--- src/rtl/knight_pkg.sv ---
// Shared opcodes, response codes and FSM state type for the Knight command sequencer.
package knight_pkg;

   localparam logic [3:0] OP_CAL    = 4'h2;
   localparam logic [3:0] OP_MOVE   = 4'h4;
   localparam logic [3:0] OP_MOVE_F = 4'h5;
   localparam logic [3:0] OP_TOUR   = 4'h6;
   localparam logic [3:0] OP_STOP   = 4'h7;

   localparam logic [7:0] RESP_ACK  = 8'hA5;
   localparam logic [7:0] RESP_NAK  = 8'h5A;

   typedef enum logic [2:0] {
      ST_IDLE,
      ST_CAL,
      ST_ALIGN,
      ST_RAMP_UP,
      ST_RAMP_DOWN,
      ST_TOUR
   } state_t;

   // Opcodes that go through the queue; STOP and illegal codes never do.
   function automatic logic is_queued_op(input logic [3:0] op);
      return op inside {OP_CAL, OP_MOVE, OP_MOVE_F, OP_TOUR};
   endfunction

endpackage

--- src/rtl/knight_cmd_fifo.sv ---
// Command queue: 16-bit entries, read data shows the head, extra pointer bit separates full from empty.
module knight_cmd_fifo #(
   parameter int DEPTH = 4
) (
   input  logic        clk,
   input  logic        rst_n,
   input  logic        push,
   input  logic        pop,
   input  logic        flush,
   input  logic [15:0] wr_data,
   output logic [15:0] rd_data,
   output logic        full,
   output logic        empty
);

   localparam int          AW      = $clog2(DEPTH);
   localparam logic [AW:0] PTR_ONE = (AW + 1)'(1);

   logic [15:0] mem [DEPTH];
   logic [AW:0] wr_ptr;
   logic [AW:0] rd_ptr;
   logic        do_push;
   logic        do_pop;

   assign empty   = (wr_ptr == rd_ptr);
   assign full    = (wr_ptr[AW] != rd_ptr[AW]) && (wr_ptr[AW-1:0] == rd_ptr[AW-1:0]);
   assign do_pop  = pop && !empty;
   assign do_push = push && (!full || do_pop);
   assign rd_data = mem[rd_ptr[AW-1:0]];

   always_ff @(posedge clk or negedge rst_n) begin
      if (!rst_n) begin
         wr_ptr <= '0;
         rd_ptr <= '0;
      end else if (flush) begin
         wr_ptr <= '0;
         rd_ptr <= '0;
      end else begin
         if (do_push) wr_ptr <= wr_ptr + PTR_ONE;
         if (do_pop)  rd_ptr <= rd_ptr + PTR_ONE;
      end
   end

   // NOTE: storage has no reset; the pointers alone decide which entries are valid.
   always_ff @(posedge clk) begin
      if (do_push && !flush) mem[wr_ptr[AW-1:0]] <= wr_data;
   end

endmodule

--- src/rtl/knight_cmd_seq.sv ---
// Knight command sequencer: queues commands and runs calibrate, move (with optional fanfare)
// and tour hand-off, with an immediate STOP, saturating speed ramps and coded responses.
module knight_cmd_seq
   import knight_pkg::*;
#(
   parameter int                FAST_SIM = 1,
   parameter int                FRWRD_W  = 10,
   parameter int                HEAD_W   = 12,
   parameter int                Q_DEPTH  = 4,
   parameter logic [HEAD_W-1:0] ERR_TOL  = HEAD_W'('h02C)
) (
   input  logic               clk,
   input  logic               rst_n,
   input  logic [15:0]        cmd,
   input  logic               cmd_rdy,
   output logic               clr_cmd_rdy,
   output logic               send_resp,
   output logic [7:0]         resp,
   output logic               q_full,
   output logic               tour_go,
   input  logic [HEAD_W-1:0]  heading,
   input  logic               heading_rdy,
   output logic               strt_cal,
   input  logic               cal_done,
   output logic               moving,
   input  logic               lftIR,
   input  logic               cntrIR,
   input  logic               rghtIR,
   output logic               fanfare_go,
   output logic [FRWRD_W-1:0] frwrd,
   output logic [HEAD_W-1:0]  error
);

   localparam logic [FRWRD_W-1:0] INCR      = (FAST_SIM != 0) ? FRWRD_W'(32'h20) : FRWRD_W'(32'h03);
   localparam logic [FRWRD_W-1:0] DECR      = {INCR[FRWRD_W-2:0], 1'b0};
   localparam int                 NUDGE_L_I = (FAST_SIM != 0) ? 511 : 95;
   localparam int                 NUDGE_R_I = (FAST_SIM != 0) ? -512 : -95;
   localparam logic [HEAD_W-1:0]  NUDGE_L   = HEAD_W'(NUDGE_L_I);
   localparam logic [HEAD_W-1:0]  NUDGE_R   = HEAD_W'(NUDGE_R_I);

   state_t               state_q, state_d;
   logic [3:0]           cmd_op;
   logic                 stop_now, illegal_acc, push, pop;
   logic [15:0]          q_head;
   logic                 q_empty;
   logic                 latch_mv, abort_set, fsm_resp;
   logic [7:0]           fsm_code;
   logic [3:0]           op_q;
   logic [2:0]           squares_q;
   logic [HEAD_W-1:0]    desired_q, desired_d, nudge;
   logic signed [11:0]   des12;
   logic                 aborted_q;
   logic [3:0]           box_cnt;
   logic [2:0]           cntr_sync;
   logic                 cntr_rise;
   logic [FRWRD_W-1:0]   frwrd_q;
   logic signed [HEAD_W-1:0] err_s, tol_s;
   logic                 aligned;
   logic                 unused_q_bit;

   assign cmd_op       = cmd[15:12];
   assign stop_now     = cmd_rdy && (cmd_op == OP_STOP);
   assign push         = cmd_rdy && is_queued_op(cmd_op) && (!q_full || pop);
   assign illegal_acc  = cmd_rdy && !is_queued_op(cmd_op) && (cmd_op != OP_STOP) && !fsm_resp;
   assign clr_cmd_rdy  = push || stop_now || illegal_acc;
   assign unused_q_bit = q_head[3];

   knight_cmd_fifo #(.DEPTH(Q_DEPTH)) u_fifo (
      .clk     (clk),
      .rst_n   (rst_n),
      .push    (push),
      .pop     (pop),
      .flush   (stop_now),
      .wr_data (cmd),
      .rd_data (q_head),
      .full    (q_full),
      .empty   (q_empty)
   );

   // Heading byte zero maps to an exact multiple of 16; otherwise the low nibble is filled.
   assign des12     = (q_head[11:4] == 8'h00) ? {q_head[11:4], 4'h0} : {q_head[11:4], 4'hF};
   assign desired_d = HEAD_W'(des12);
   assign nudge     = lftIR ? NUDGE_L : (rghtIR ? NUDGE_R : '0);
   assign error     = heading - desired_q + nudge;
   assign err_s     = error;
   assign tol_s     = ERR_TOL;
   assign aligned   = (err_s < tol_s) && (err_s > -tol_s);
   assign cntr_rise = cntr_sync[1] && !cntr_sync[2];
   assign moving    = (state_q == ST_ALIGN) || (state_q == ST_RAMP_UP) || (state_q == ST_RAMP_DOWN);
   assign frwrd     = frwrd_q;

   // NOTE: every output of this block gets a default first so no path leaves a latch behind.
   always_comb begin
      state_d    = state_q;
      pop        = 1'b0;
      latch_mv   = 1'b0;
      abort_set  = 1'b0;
      strt_cal   = 1'b0;
      fanfare_go = 1'b0;
      tour_go    = 1'b0;
      fsm_resp   = 1'b0;
      fsm_code   = RESP_ACK;
      case (state_q)
         ST_IDLE: begin
            if (!q_empty && !stop_now) begin
               pop = 1'b1;
               case (q_head[15:12])
                  OP_CAL: begin
                     strt_cal = 1'b1;
                     state_d  = ST_CAL;
                  end
                  OP_MOVE, OP_MOVE_F: begin
                     latch_mv = 1'b1;
                     state_d  = ST_ALIGN;
                  end
                  OP_TOUR: state_d = ST_TOUR;
                  default: state_d = ST_IDLE;
               endcase
            end
         end
         ST_CAL: begin
            if (cal_done) begin
               fsm_resp = 1'b1;
               state_d  = ST_IDLE;
            end
         end
         ST_ALIGN: begin
            if (stop_now) begin
               abort_set = 1'b1;
               state_d   = ST_RAMP_DOWN;
            end else if (aligned) begin
               state_d = ST_RAMP_UP;
            end
         end
         ST_RAMP_UP: begin
            if (stop_now) begin
               abort_set = 1'b1;
               state_d   = ST_RAMP_DOWN;
            end else if (box_cnt == {squares_q, 1'b0}) begin
               fanfare_go = (op_q == OP_MOVE_F);
               state_d    = ST_RAMP_DOWN;
            end
         end
         ST_RAMP_DOWN: begin
            if (frwrd_q == '0) begin
               fsm_resp = 1'b1;
               fsm_code = aborted_q ? RESP_NAK : RESP_ACK;
               state_d  = ST_IDLE;
            end
         end
         ST_TOUR: begin
            tour_go = 1'b1;
            state_d = ST_IDLE;
         end
         default: state_d = ST_IDLE;
      endcase
   end

   always_comb begin
      send_resp = fsm_resp || illegal_acc || (stop_now && (state_q == ST_IDLE));
      resp      = '0;
      if (fsm_resp)       resp = fsm_code;
      else if (send_resp) resp = RESP_NAK;
   end

   // NOTE: state and datapath registers use non-blocking assignments only.
   always_ff @(posedge clk or negedge rst_n) begin
      if (!rst_n) begin
         state_q   <= ST_IDLE;
         op_q      <= '0;
         squares_q <= '0;
         desired_q <= '0;
         aborted_q <= 1'b0;
      end else begin
         state_q <= state_d;
         if (latch_mv) begin
            op_q      <= q_head[15:12];
            squares_q <= q_head[2:0];
            desired_q <= desired_d;
            aborted_q <= 1'b0;
         end else if (abort_set) begin
            aborted_q <= 1'b1;
         end
      end
   end

   always_ff @(posedge clk or negedge rst_n) begin
      if (!rst_n) begin
         cntr_sync <= '0;
         box_cnt   <= '0;
      end else begin
         cntr_sync <= {cntr_sync[1:0], cntrIR};
         if (latch_mv)       box_cnt <= '0;
         else if (cntr_rise) box_cnt <= box_cnt + 4'd1;
      end
   end

   // Ramp up saturates once the top two bits are set; ramp down clamps at zero.
   always_ff @(posedge clk or negedge rst_n) begin
      if (!rst_n) begin
         frwrd_q <= '0;
      end else if (heading_rdy) begin
         if (state_q == ST_RAMP_UP) begin
            if (!(&frwrd_q[FRWRD_W-1 -: 2])) frwrd_q <= frwrd_q + INCR;
         end else if (state_q == ST_RAMP_DOWN) begin
            frwrd_q <= (frwrd_q < DECR) ? '0 : frwrd_q - DECR;
         end
      end
   end

endmodule

--- config.mk ---
export PLATFORM = ihp-sg13g2
export DESIGN_NAME = knight_cmd_seq
export DESIGN_NICKNAME = d
export VERILOG_FILES = /design/src/rtl/knight_pkg.sv /design/src/rtl/knight_cmd_fifo.sv /design/src/rtl/knight_cmd_seq.sv
export SDC_FILE = /design/constraint.sdc
export NUM_CORES = 1
export LEC_CHECK = 0
export ABC_CLOCK_PERIOD_IN_PS = 4300
export BUFFER_PORTS_ARGS = -buffer_cell sg13g2_buf_4
export CORE_MARGIN = 20
export CORE_UTILIZATION = 36
export CTS_CLUSTER_SIZE = 7
export DETAILED_ROUTE_END_ITERATION = 7
export SYNTH_ARGS = -nofsm -noshare
export SYNTH_HDL_FRONTEND = slang
export SYNTH_HIERARCHICAL = 1
export SYNTH_SLANG_ARGS = --single-unit
--- constraint.sdc ---
create_clock -name clk -period 4.3 [get_ports clk]
set_clock_uncertainty 0.15 [all_clocks]
set_input_delay 1.075 -clock clk [delete_from_list [all_inputs] [get_ports clk]]
set_output_delay 1.075 -clock clk [all_outputs]
set_load 0.005 [all_outputs]
==> run metrics, run 1 <==
outcome finished with violations; failing checks max-fanout violations; vias per cell 6.13; GRT Overall Usage 5.76%; diode count 0; Area growth, synth to finish 19.2%; Die Ht 212 um; Non-Filler Instances 738; Slew Viols, Final 0; Clock Latency Late Sink 0.30 ns; worst hold endpoint cntr_sync[1]$_DFF_PN0_; pin count of the biggest net entering global routing 17; internal power 3.13 mW; max-fanout violation count 1; hold-critical path depth 0; critical path peak fanout 6; n_taps 0; Peak Freq 0.242 GHz; fraction of layout cells with a size suffix above 1 a little over an eighth; CTS H-tree lvls 4; Row Count 44; DRT Metal2 WL 10.6 mm; Metal4 wire len 326 um; minimum clock period approximately 4.1 ns; fin nets 762; Sink Count 98; Worst Max-Slew Pin Slew 0.637 ns; combinational power share 34.2%; DRC 0; Mapped Avg Cell Area between 15 and 20 um^2; Hold Path Class reg2reg; hold buffers post-CTS 0; switching share of power 25.9%; Reg2Reg Capture Point u_fifo/mem[0][7]$_DFFE_PP_; Net Switching 1.09 mW; Initial Util 37.4%; Pre-Repair DR Iteration Count 4; Num CTS Buffers 17; Relative slew margins 74.6%; Clock Tree Root buf_8; worst hold start cntr_sync[0]$_DFF_PN0_; # port buffers 66; Worst EP required ~3.1 ns; post-CTS sizing 0; chip width roughly 210 um; Synth Cell Area 10700 um^2; Worst Setup End Kind output port; RSZ-0062 raised after global routing no; setup slack, reg-to-reg 1.63 ns; vias in the first global route between 4000 and 5000; # IOs 73; GPL Wtd Cong 0.505; Worst IR Drop VDD 2.67 mV; CTS tree built; CP arrival 2.90 ns; Die ar. 45100 um^2; max_cap viols 0; worst reg2reg path depth 11; Detail Route Metal3 WL 8.35 mm; CORE AREA about 29000 um^2; GR Overflow Total 0; Clk pwr share between 15 and 20%; PwrDens 331 nW/um^2; DRT antenna net count 0; Routed wire per std cell 26.2 um; Crit Path Class in2out; Iter 0 DRT Violations 189; clock slew at reported path FFs 0.03 ns; Top Layer Used Metal4; routed via count approximately 4500; post-placement cell count 702; Routed WL 19.3 mm; first-pass GRT wire length slightly above 30 mm; P_leak 1070 nW; Worst R2R Start u_fifo/rd_ptr[1]$_DFFE_PN0P_; Gate Count Post-Synth 587; # Post-CTS Setup Buffers 0; yosys warns 4; CTS max path bufs 2; final hold vios 0; final setup fails 0; TNS Setup 0 ns; dpl hpwl 15.4 mm; CP Launch Type primary input; share of power burned in registers between 40% and 50%; initial antenna violation count 0; Final period util 96.0%
==> power by group through the flow <==
| stage | combinational [mW] | sequential [mW] | clock [mW] |
|---|---|---|---|
| after floorplan | 1.09 | 1.87 | 0 |
| after global placement | 1.41 | 1.94 | 0 |
| final | 1.44 | 1.94 | 0.838 |
| after detailed placement | 1.43 | 1.96 | 0 |
| after CTS | 1.44 | 1.95 | 0.854 |
| after global routing | 1.58 | 1.98 | 0.885 |
==> placed cells by master (no fill, tap or decap), drive strengths merged, types with 23 or more instances in the layout <==
cell / count
xnor2: 25
a21oi: 28
nor2: 31
nor2b: 23
tiehi: 60
dfrbpq: 98
inv: 36
buf: 122
o21ai: 37
nand2: 29
mux2: 75
==> state kept, by name, indices dropped and copies added (netlist names) <==
signal         count
u_fifo/mem        60
desired_q          9
frwrd              5
box_cnt            4
op_q               4
cntr_sync          3
squares_q          3
state_q            3
u_fifo/rd_ptr      3
u_fifo/wr_ptr      3
aborted_q          1
==> worst max path at each step <==
| stage | from | to | slack (ns) | cells after the start |
|---|---|---|---|---|
| after detailed placement | heading[4] | error[11] | 0.02 | 12 |
| after global routing | heading[4] | error[11] | 0.02 | 13 |
| after CTS | heading[4] | error[11] | 0.01 | 12 |
| final | heading[4] | error[11] | 0.17 | 13 |
| after floorplan | heading[2] | error[11] | 0.59 | 11 |
| after global placement | heading[4] | error[11] | 0.1 | 12 |
==> area by class of cell <==
type | count | area [um^2]
sequential | 98 | 4800
fill | 1664 | 15800
inverter | 22 | 125
clock inverter | 14 | 76.2
clock buffer | 17 | 749
tie | 65 | 472
timing repair buffer | 105 | 1240
multi-input combinational | 417 | 5280
==> stage by stage <==
step	utilization (%)	cell area, um^2	hold WS, ns	total power, mW	setup WS (ns)
after CTS	44.5	12700	0.0511	4.24	0.0140
after global routing	44.6	12700	0.0557	4.44	0.0188
after floorplan	-	11200	0.0336	2.95	0.587
after global placement	41.6	11900	0.0419	3.35	0.0997
after detailed placement	41.6	11900	0.0360	3.39	0.0200
final	44.6	12700	0.0467	4.22	0.172
==> routing by layer <==
metal	track usage [%]	vias to the layer above
Metal5	0	-
Metal4	0	0
Metal3	9.06	88
Metal2	14.6	2052
Metal1	-	2385
==> worst max-delay path: stages <==
cell and delay [ns]:
buf_4 0.08, xnor2_1 0.12, xnor2_1 0.21, o21ai_1 0.16, a21oi_2 0.17, nor3_2 0.08
nor4_2 0.15, buf_2 0.14, nand3_1 0.12, a221oi_1 0.18, a221oi_1 0.08, xnor2_1 0.18
buf_4 0.15
Power figures use the tool's default switching activity.
==> run 2, diff against run 1 <==
Settings changed: ABC_CLOCK_PERIOD_IN_PS 4300 to 4100, PLACE_DENSITY from default to 0.5.
Clock period 4.3 ns to 4.1 ns, I/O delays scaled along.
==> run 2 against run 1 <==
Net effect: the flow still finishes with violations (max-fanout violations); critical path depth decreased by 1; register-to-register slack got worse by 0.10 ns; cell count increased by 0.14%; via count decreased by 2.8%; routed wire length increased by 0.71%; die area unchanged; clock power increased by 6.6%; setup slack improved by 0.038 ns; global-route usage increased by 0.17 points; combinational power increased by 5%; sequential power increased by 5%; non-clock buffer count increased by 1; critical path type unchanged; largest power group unchanged.
==> run metrics, run 2 (same netlist as run 1, synthesis figures left out) <==
final setup margin 0.210 ns (+0.0382 ns); dpl hpwl 15.4 mm (-0.18%); worst setup path end error[10]; Worst Max-Slew Pin Slew 0.394 ns (-0.243 ns); TNS Setup 0 ns (unchanged); WP buf/inv 3 (unchanged); Sink Count 98 (unchanged); DP Worst Slack 0.112 ns (+0.0918 ns); Row Count 44 (unchanged); CP Launch Type primary input; Non-Filler Instances 739 (+0.14%); GPL Wtd Cong 0.486 (-3.7%); DRT Metal2 WL 10.3 mm (-2.9%); commonest non-fill, non-tap cell in the layout dfrbpq_1; outcome finished with violations; Pre-Repair DR Iteration Count 4 (unchanged); fin nets 763 (+0.13%); max-fanout violation count 1 (unchanged); Worst EP required 2.92 ns (-0.15 ns); Die ar. 45100 um^2 (unchanged); CTS max path bufs 2 (unchanged); Slew Viols, Final 0 (unchanged); Area growth, synth to finish 19.2% (about the same); Relative slew margins 84.3% (+9.7 points); vias in the first global route 4680 (+1.8%); clock slew at reported path FFs 0.03 ns (about the same); first-pass GRT wire length 30.9 mm (+1.9%); RSZ-0062 raised after global routing no; diode count 0 (unchanged); Area after DPL 11900 um^2 (+0.23%); n_taps 0 (unchanged); Routed wire per std cell 26.3 um (+0.58%); pin count of the biggest net entering global routing 17 (unchanged); setup slack, reg-to-reg 1.53 ns (-0.10 ns); GR Overflow Total 0 (unchanged); DRC 0 (unchanged); final hold vios 0 (unchanged); Worst Setup End Kind output port; worst reg2reg path depth 11 (unchanged); P_leak 1070 nW (-0.78%); minimum clock period 3.89 ns; Detail Route Metal3 WL 8.90 mm (+6.5%); GRT Overall Usage 5.93% (+0.17 points); Metal4 wire len 216 um (-34%); Reg2Reg Capture Point u_fifo/mem[1][8]$_DFFE_PP_; Top Layer Used Metal5; final setup fails 0 (unchanged); CTS H-tree lvls 4 (unchanged); failing checks max-fanout violations; Crit path depth 12 (-1); Routed WL 19.4 mm (+0.71%); worst-path cell chain buf_4, xor2_1, or2_2, nand3_1, a21oi_2, nor3_2, nor4_2, buf_1, nand3_1, a22oi_1, xor2_1, buf_4; Hold Path Class reg2reg; Peak Freq 0.257 GHz; commonest cells after routing, fill and taps aside 98 x dfrbpq_1, 75 x mux2_1, 66 x buf_4; Iter 0 DRT Violations 170 (-10%); Pwr Total 4.43 mW (+5.0%); fraction of layout cells with a size suffix above 1 12.9% (-0.29 points); post-placement cell count 706 (+0.57%); Initial Util 37.4% (unchanged); Num CTS Buffers 17 (unchanged); max_cap viols 0 (unchanged); CORE AREA 28600 um^2 (unchanged); flip-flop count of the largest register after layout 60 (unchanged); Clock Tree Root buf_8; max incr delay on CP 0.21 ns (about the same); vias per cell 5.95 (-2.9%); Clock Latency Late Sink 0.30 ns (about the same); # port buffers 66 (unchanged); PwrDens 348 nW/um^2 (+4.9%); DRT antenna net count 0 (unchanged); critical path peak fanout 6 (unchanged); # IOs 73 (unchanged); Crit Path Class in2out; Die Ht 212 um (unchanged); CP arrival 2.71 ns (-0.19 ns); routed via count 4398 (-2.8%); Slowest-stage cell, CP xor2_1; Design Area, Final 12800 um^2 (about the same); Crit path max-delay family simple AND/OR/NAND/NOR gates; Worst R2R Start u_fifo/rd_ptr[0]$_DFFE_PN0P_; chip width 212 um (unchanged); CTS tree built; Final period util a little over nine tenths; Worst IR Drop VDD 2.83 mV (+5.9%); initial antenna violation count 0 (unchanged); CP startpoint heading[6]
==> run 2: worst min path at each step <==
stage	depth (start not counted)	to	from	slack, ns
CTS	0	cntr_sync[1]$_DFF_PN0_	cntr_sync[0]$_DFF_PN0_	0.04
floorplan	0	cntr_sync[1]$_DFF_PN0_	cntr_sync[0]$_DFF_PN0_	0.03
global placement	0	cntr_sync[1]$_DFF_PN0_	cntr_sync[0]$_DFF_PN0_	0.04
detailed placement	0	cntr_sync[1]$_DFF_PN0_	cntr_sync[0]$_DFF_PN0_	0.03
finish	0	cntr_sync[1]$_DFF_PN0_	cntr_sync[0]$_DFF_PN0_	0.04
global route	0	cntr_sync[1]$_DFF_PN0_	cntr_sync[0]$_DFF_PN0_	0.05
==> run 2: where the power goes <==
part	total, mW	internal (mW)	switching [mW]
combinational	1.51	0.837	0.668
clock	0.893	0.594	0.298
sequential	2.03	1.85	0.185
total	4.43	3.28	1.15
==> run 2: timing repair <==
action                     4_1_cts  5_1_grt
hold buffers                     0        0
setup buffers                    0        2
setup endpoints to repair        0        2
resized for setup                0        0
==> run 2: worst reg2reg max path, stage by stage, from the launching register on <==
cell and delay [ns]:
dfrbpq_1 0.33, xnor2_1 0.17, and3_1 0.19, nor2_1 0.14, nand2_1 0.12, inv_1 0.09, inv_1 0.08, and4_1 0.14
buf_1 0.14, nor4_2 0.34, buf_1 0.34, mux2_1 0.22
==> run 2: routing by layer <==
metal / vias to the layer above / global-route usage (%)
Metal5: - / 0
Metal4: 2 / 0
Metal3: 45 / 9.91
Metal2: 1980 / 14.3
Metal1: 2371 / -
==> run 2: layout make-up <==
cell class                      instances  area (um^2)
Clock buffer                           17          749
Fill cell                            1699        15800
Multi-Input combinational cell        417         5280
Tie cell                               65          472
Clock inverter                         14         76.2
Sequential cell                        98         4800
Timing Repair Buffer                  106         1250
Inverter                               22          125
==> run 2: per-stage QoR <==
stage / utilization [%] / hold slack, ns
final: 44.6 / 0.0421
after global routing: 44.6 / 0.0462
after CTS: 44.6 / 0.0421
after detailed placement: 41.7 / 0.0342
after global placement: 41.7 / 0.0412
after floorplan: - / 0.0336
==> run 3, diff against run 2 <==
Settings changed: CORE_UTILIZATION 36 to 42, PLACE_DENSITY 0.5 to 0.57, RECOVER_POWER from default to 50.
==> run 3 against run 2 <==
Net effect: the flow still finishes with violations (max-fanout violations); final area shrank 0.24%; cell count shrank 0.14%; first-iteration DRC count grew 7.1%; non-clock buffer count shrank 1; hold slack gained 0.0011 ns; critical path depth grew 1; clock-buffer cell count is the same; sequential power is essentially flat; via count shrank 1.5%; die area shrank 12%; total power shrank 0.66%; critical path type unchanged; critical endpoint unchanged.
==> run metrics, run 3 (same netlist as run 1, synthesis figures left out) <==
CTS H-tree lvls 4 (unchanged); Worst IR Drop VDD 3.92 mV (+38%); setup slack, reg-to-reg 1.22 ns (-0.31 ns); n_taps 0 (unchanged); max-fanout violation count 1 (unchanged); Row Count 41 (-6.8%); Initial Util 43.3% (+5.9 points); minimum clock period 3.90 ns (+0.00812 ns); commonest non-fill, non-tap cell in the layout dfrbpq_1; Pre-Repair DR Iteration Count 4 (unchanged); Slowest-stage cell, CP xor2_1; Routed WL 18.9 mm (-3.0%); pin count of the biggest net entering global routing 17 (unchanged); Slew Viols, Final 0 (unchanged); initial antenna violation count 0 (unchanged); PwrDens 346 nW/um^2 (-0.42%); TNS Setup 0 ns (unchanged); Relative slew margins 68.9% (-15 points); max_cap viols 0 (unchanged); # IOs 73 (unchanged); Crit Path Class in2out; # port buffers 66 (unchanged); Pwr Total 4.40 mW (-0.66%); routed via count 4334 (-1.5%); CTS max path bufs 2 (unchanged); post-CTS sizing 0 (unchanged); combinational power share 34.0% (about the same); Die Ht 200 um (-6.0%); flip-flop count of the largest register after layout 60 (unchanged); first-pass GRT wire length 30.1 mm (-2.6%); Num CTS Buffers 17 (unchanged); GRT Overall Usage 6.51% (+0.58 points); worst-path cell chain buf_4, buf_1, xor2_1, a22oi_1, nand2_1, a21oi_2, a21oi_1, nor4_2, buf_1, nand3_1, a22oi_1, xor2_1, buf_4; chip width 200 um (-6.0%); share of power burned in registers 46.0% (about the same); critical path peak fanout 7 (+1); Iter 0 DRT Violations 182 (+7.1%); Sink Count 98 (unchanged); commonest cells after routing, fill and taps aside 98 x dfrbpq_1, 75 x mux2_1, 60 x tiehi; Non-Filler Instances 738 (-0.14%); CORE AREA 24700 um^2 (-14%); DRC 0 (unchanged); dpl hpwl 14.9 mm (-3.0%); CP Launch Type primary input; Clock Tree Root buf_8; Peak Freq 0.257 GHz (-0.21%); fin nets 762 (-0.13%); Area growth, synth to finish 19.0%; final hold vios 0 (unchanged); vias in the first global route 4660 (-0.43%); DP Worst Slack 0.144 ns (+0.0324 ns); diode count 0 (unchanged); DRT antenna net count 0 (unchanged); vias per cell 5.87 (-1.3%); clock slew at reported path FFs 0.03 ns (about the same); Clk pwr share 20.0% (-0.2 points); switching share of power 25.6% (-0.40 points); max incr delay on CP 0.20 ns (about the same); GPL Wtd Cong 0.485 (-0.25%); CTS tree built; Worst Setup End Kind output port; Routed wire per std cell 25.6 um (-2.8%); P_leak 827 nW (-22%); final setup fails 0 (unchanged); GR Overflow Total 0 (unchanged); Clock Latency Late Sink 0.30 ns (about the same); outcome finished with violations; fraction of layout cells with a size suffix above 1 11.4% (-1.5 points); Worst Max-Slew Pin Slew 0.780 ns (+0.387 ns); CP arrival 2.72 ns (about the same); final setup margin 0.202 ns (-0.00812 ns); Hold Path Class reg2reg; internal power 3.28 mW (-0.12%); failing checks max-fanout violations; Net Switching 1.13 mW (-2.2%); Die ar. 39800 um^2 (-12%); RSZ-0062 raised after global routing no; post-placement cell count 705 (-0.14%); Final period util 95.1% (+0.20 points); Worst EP required 2.92 ns (about the same); WHS 0.0432 ns (+0.00114 ns)
## run 3: per-stage QoR
stage | area (um^2) | util [%]
floorplan | 11200 | -
global placement | 11900 | 48.2
detailed placement | 11900 | 48.2
CTS | 12700 | 51.6
global route | 12700 | 51.5
finish | 12700 | 51.5
## run 3: path summary, 6_finish.rpt
| path | end | depth (start not counted) | from |
|---|---|---|---|
| worst max-delay path | error[10] | 13 | heading[5] |
| worst min-delay path | cntr_sync[1]$_DFF_PN0_ | 0 | cntr_sync[0]$_DFF_PN0_ |
| worst max register to register | u_fifo/mem[1][2]$_DFFE_PP_ | 12 | u_fifo/rd_ptr[0]$_DFFE_PN0P_ |
| worst min register to register | cntr_sync[1]$_DFF_PN0_ | 0 | cntr_sync[0]$_DFF_PN0_ |
| max in group asynchronous | u_fifo/rd_ptr[1]$_DFFE_PN0P_ | 4 | rst_n |
| min in group asynchronous | frwrd[6]$_DFFE_PN0P_ | 1 | rst_n |
## run 3: power groups by stage
stage / Combinational, mW / Sequential [mW] / Clock (mW)
after floorplan: 1.14 / 1.96 / 0
after global placement: 1.48 / 2.03 / 0
after detailed placement: 1.51 / 2.04 / 0
after CTS: 1.52 / 2.03 / 0.897
after global routing: 1.65 / 2.06 / 0.933
final: 1.50 / 2.02 / 0.881
## run 3: critical path: cells and delay by family
family / cells / cell delay (ns)
AND/OR/NAND/NOR: 3 / 0.36
XOR/XNOR: 2 / 0.34
buffers and inverters: 4 / 0.51
AO/OA/AOI/OAI: 4 / 0.49
## run 3: area by class of cell
type | instances | area, um^2
Fill cell | 1399 | 12000
Tie cell | 65 | 472
Clock buffer | 17 | 749
Clock inverter | 14 | 76.2
Inverter | 22 | 125
Timing Repair Buffer | 105 | 1230
Sequential cell | 98 | 4800
Multi-Input combinational cell | 417 | 5270
## run 3: repair_timing
action | 4_1_cts | 5_1_grt
setup endpoints to repair | 0 | 2
hold buffers | 0 | 0
setup buffers | 0 | 2
## run 3: layer usage
| layer | wire length (um) | GRT usage, % | up-vias | part of all wire (%) |
|---|---|---|---|---|
| Metal5 | 0 | 0 | - | 0 |
| Metal4 | 96 | 0.0112 | 0 | 0.51 |
| Metal3 | 8260 | 10.2 | 29 | 44 |
| Metal2 | 10500 | 16.6 | 1919 | 56 |
| Metal1 | - | - | 2386 | - |
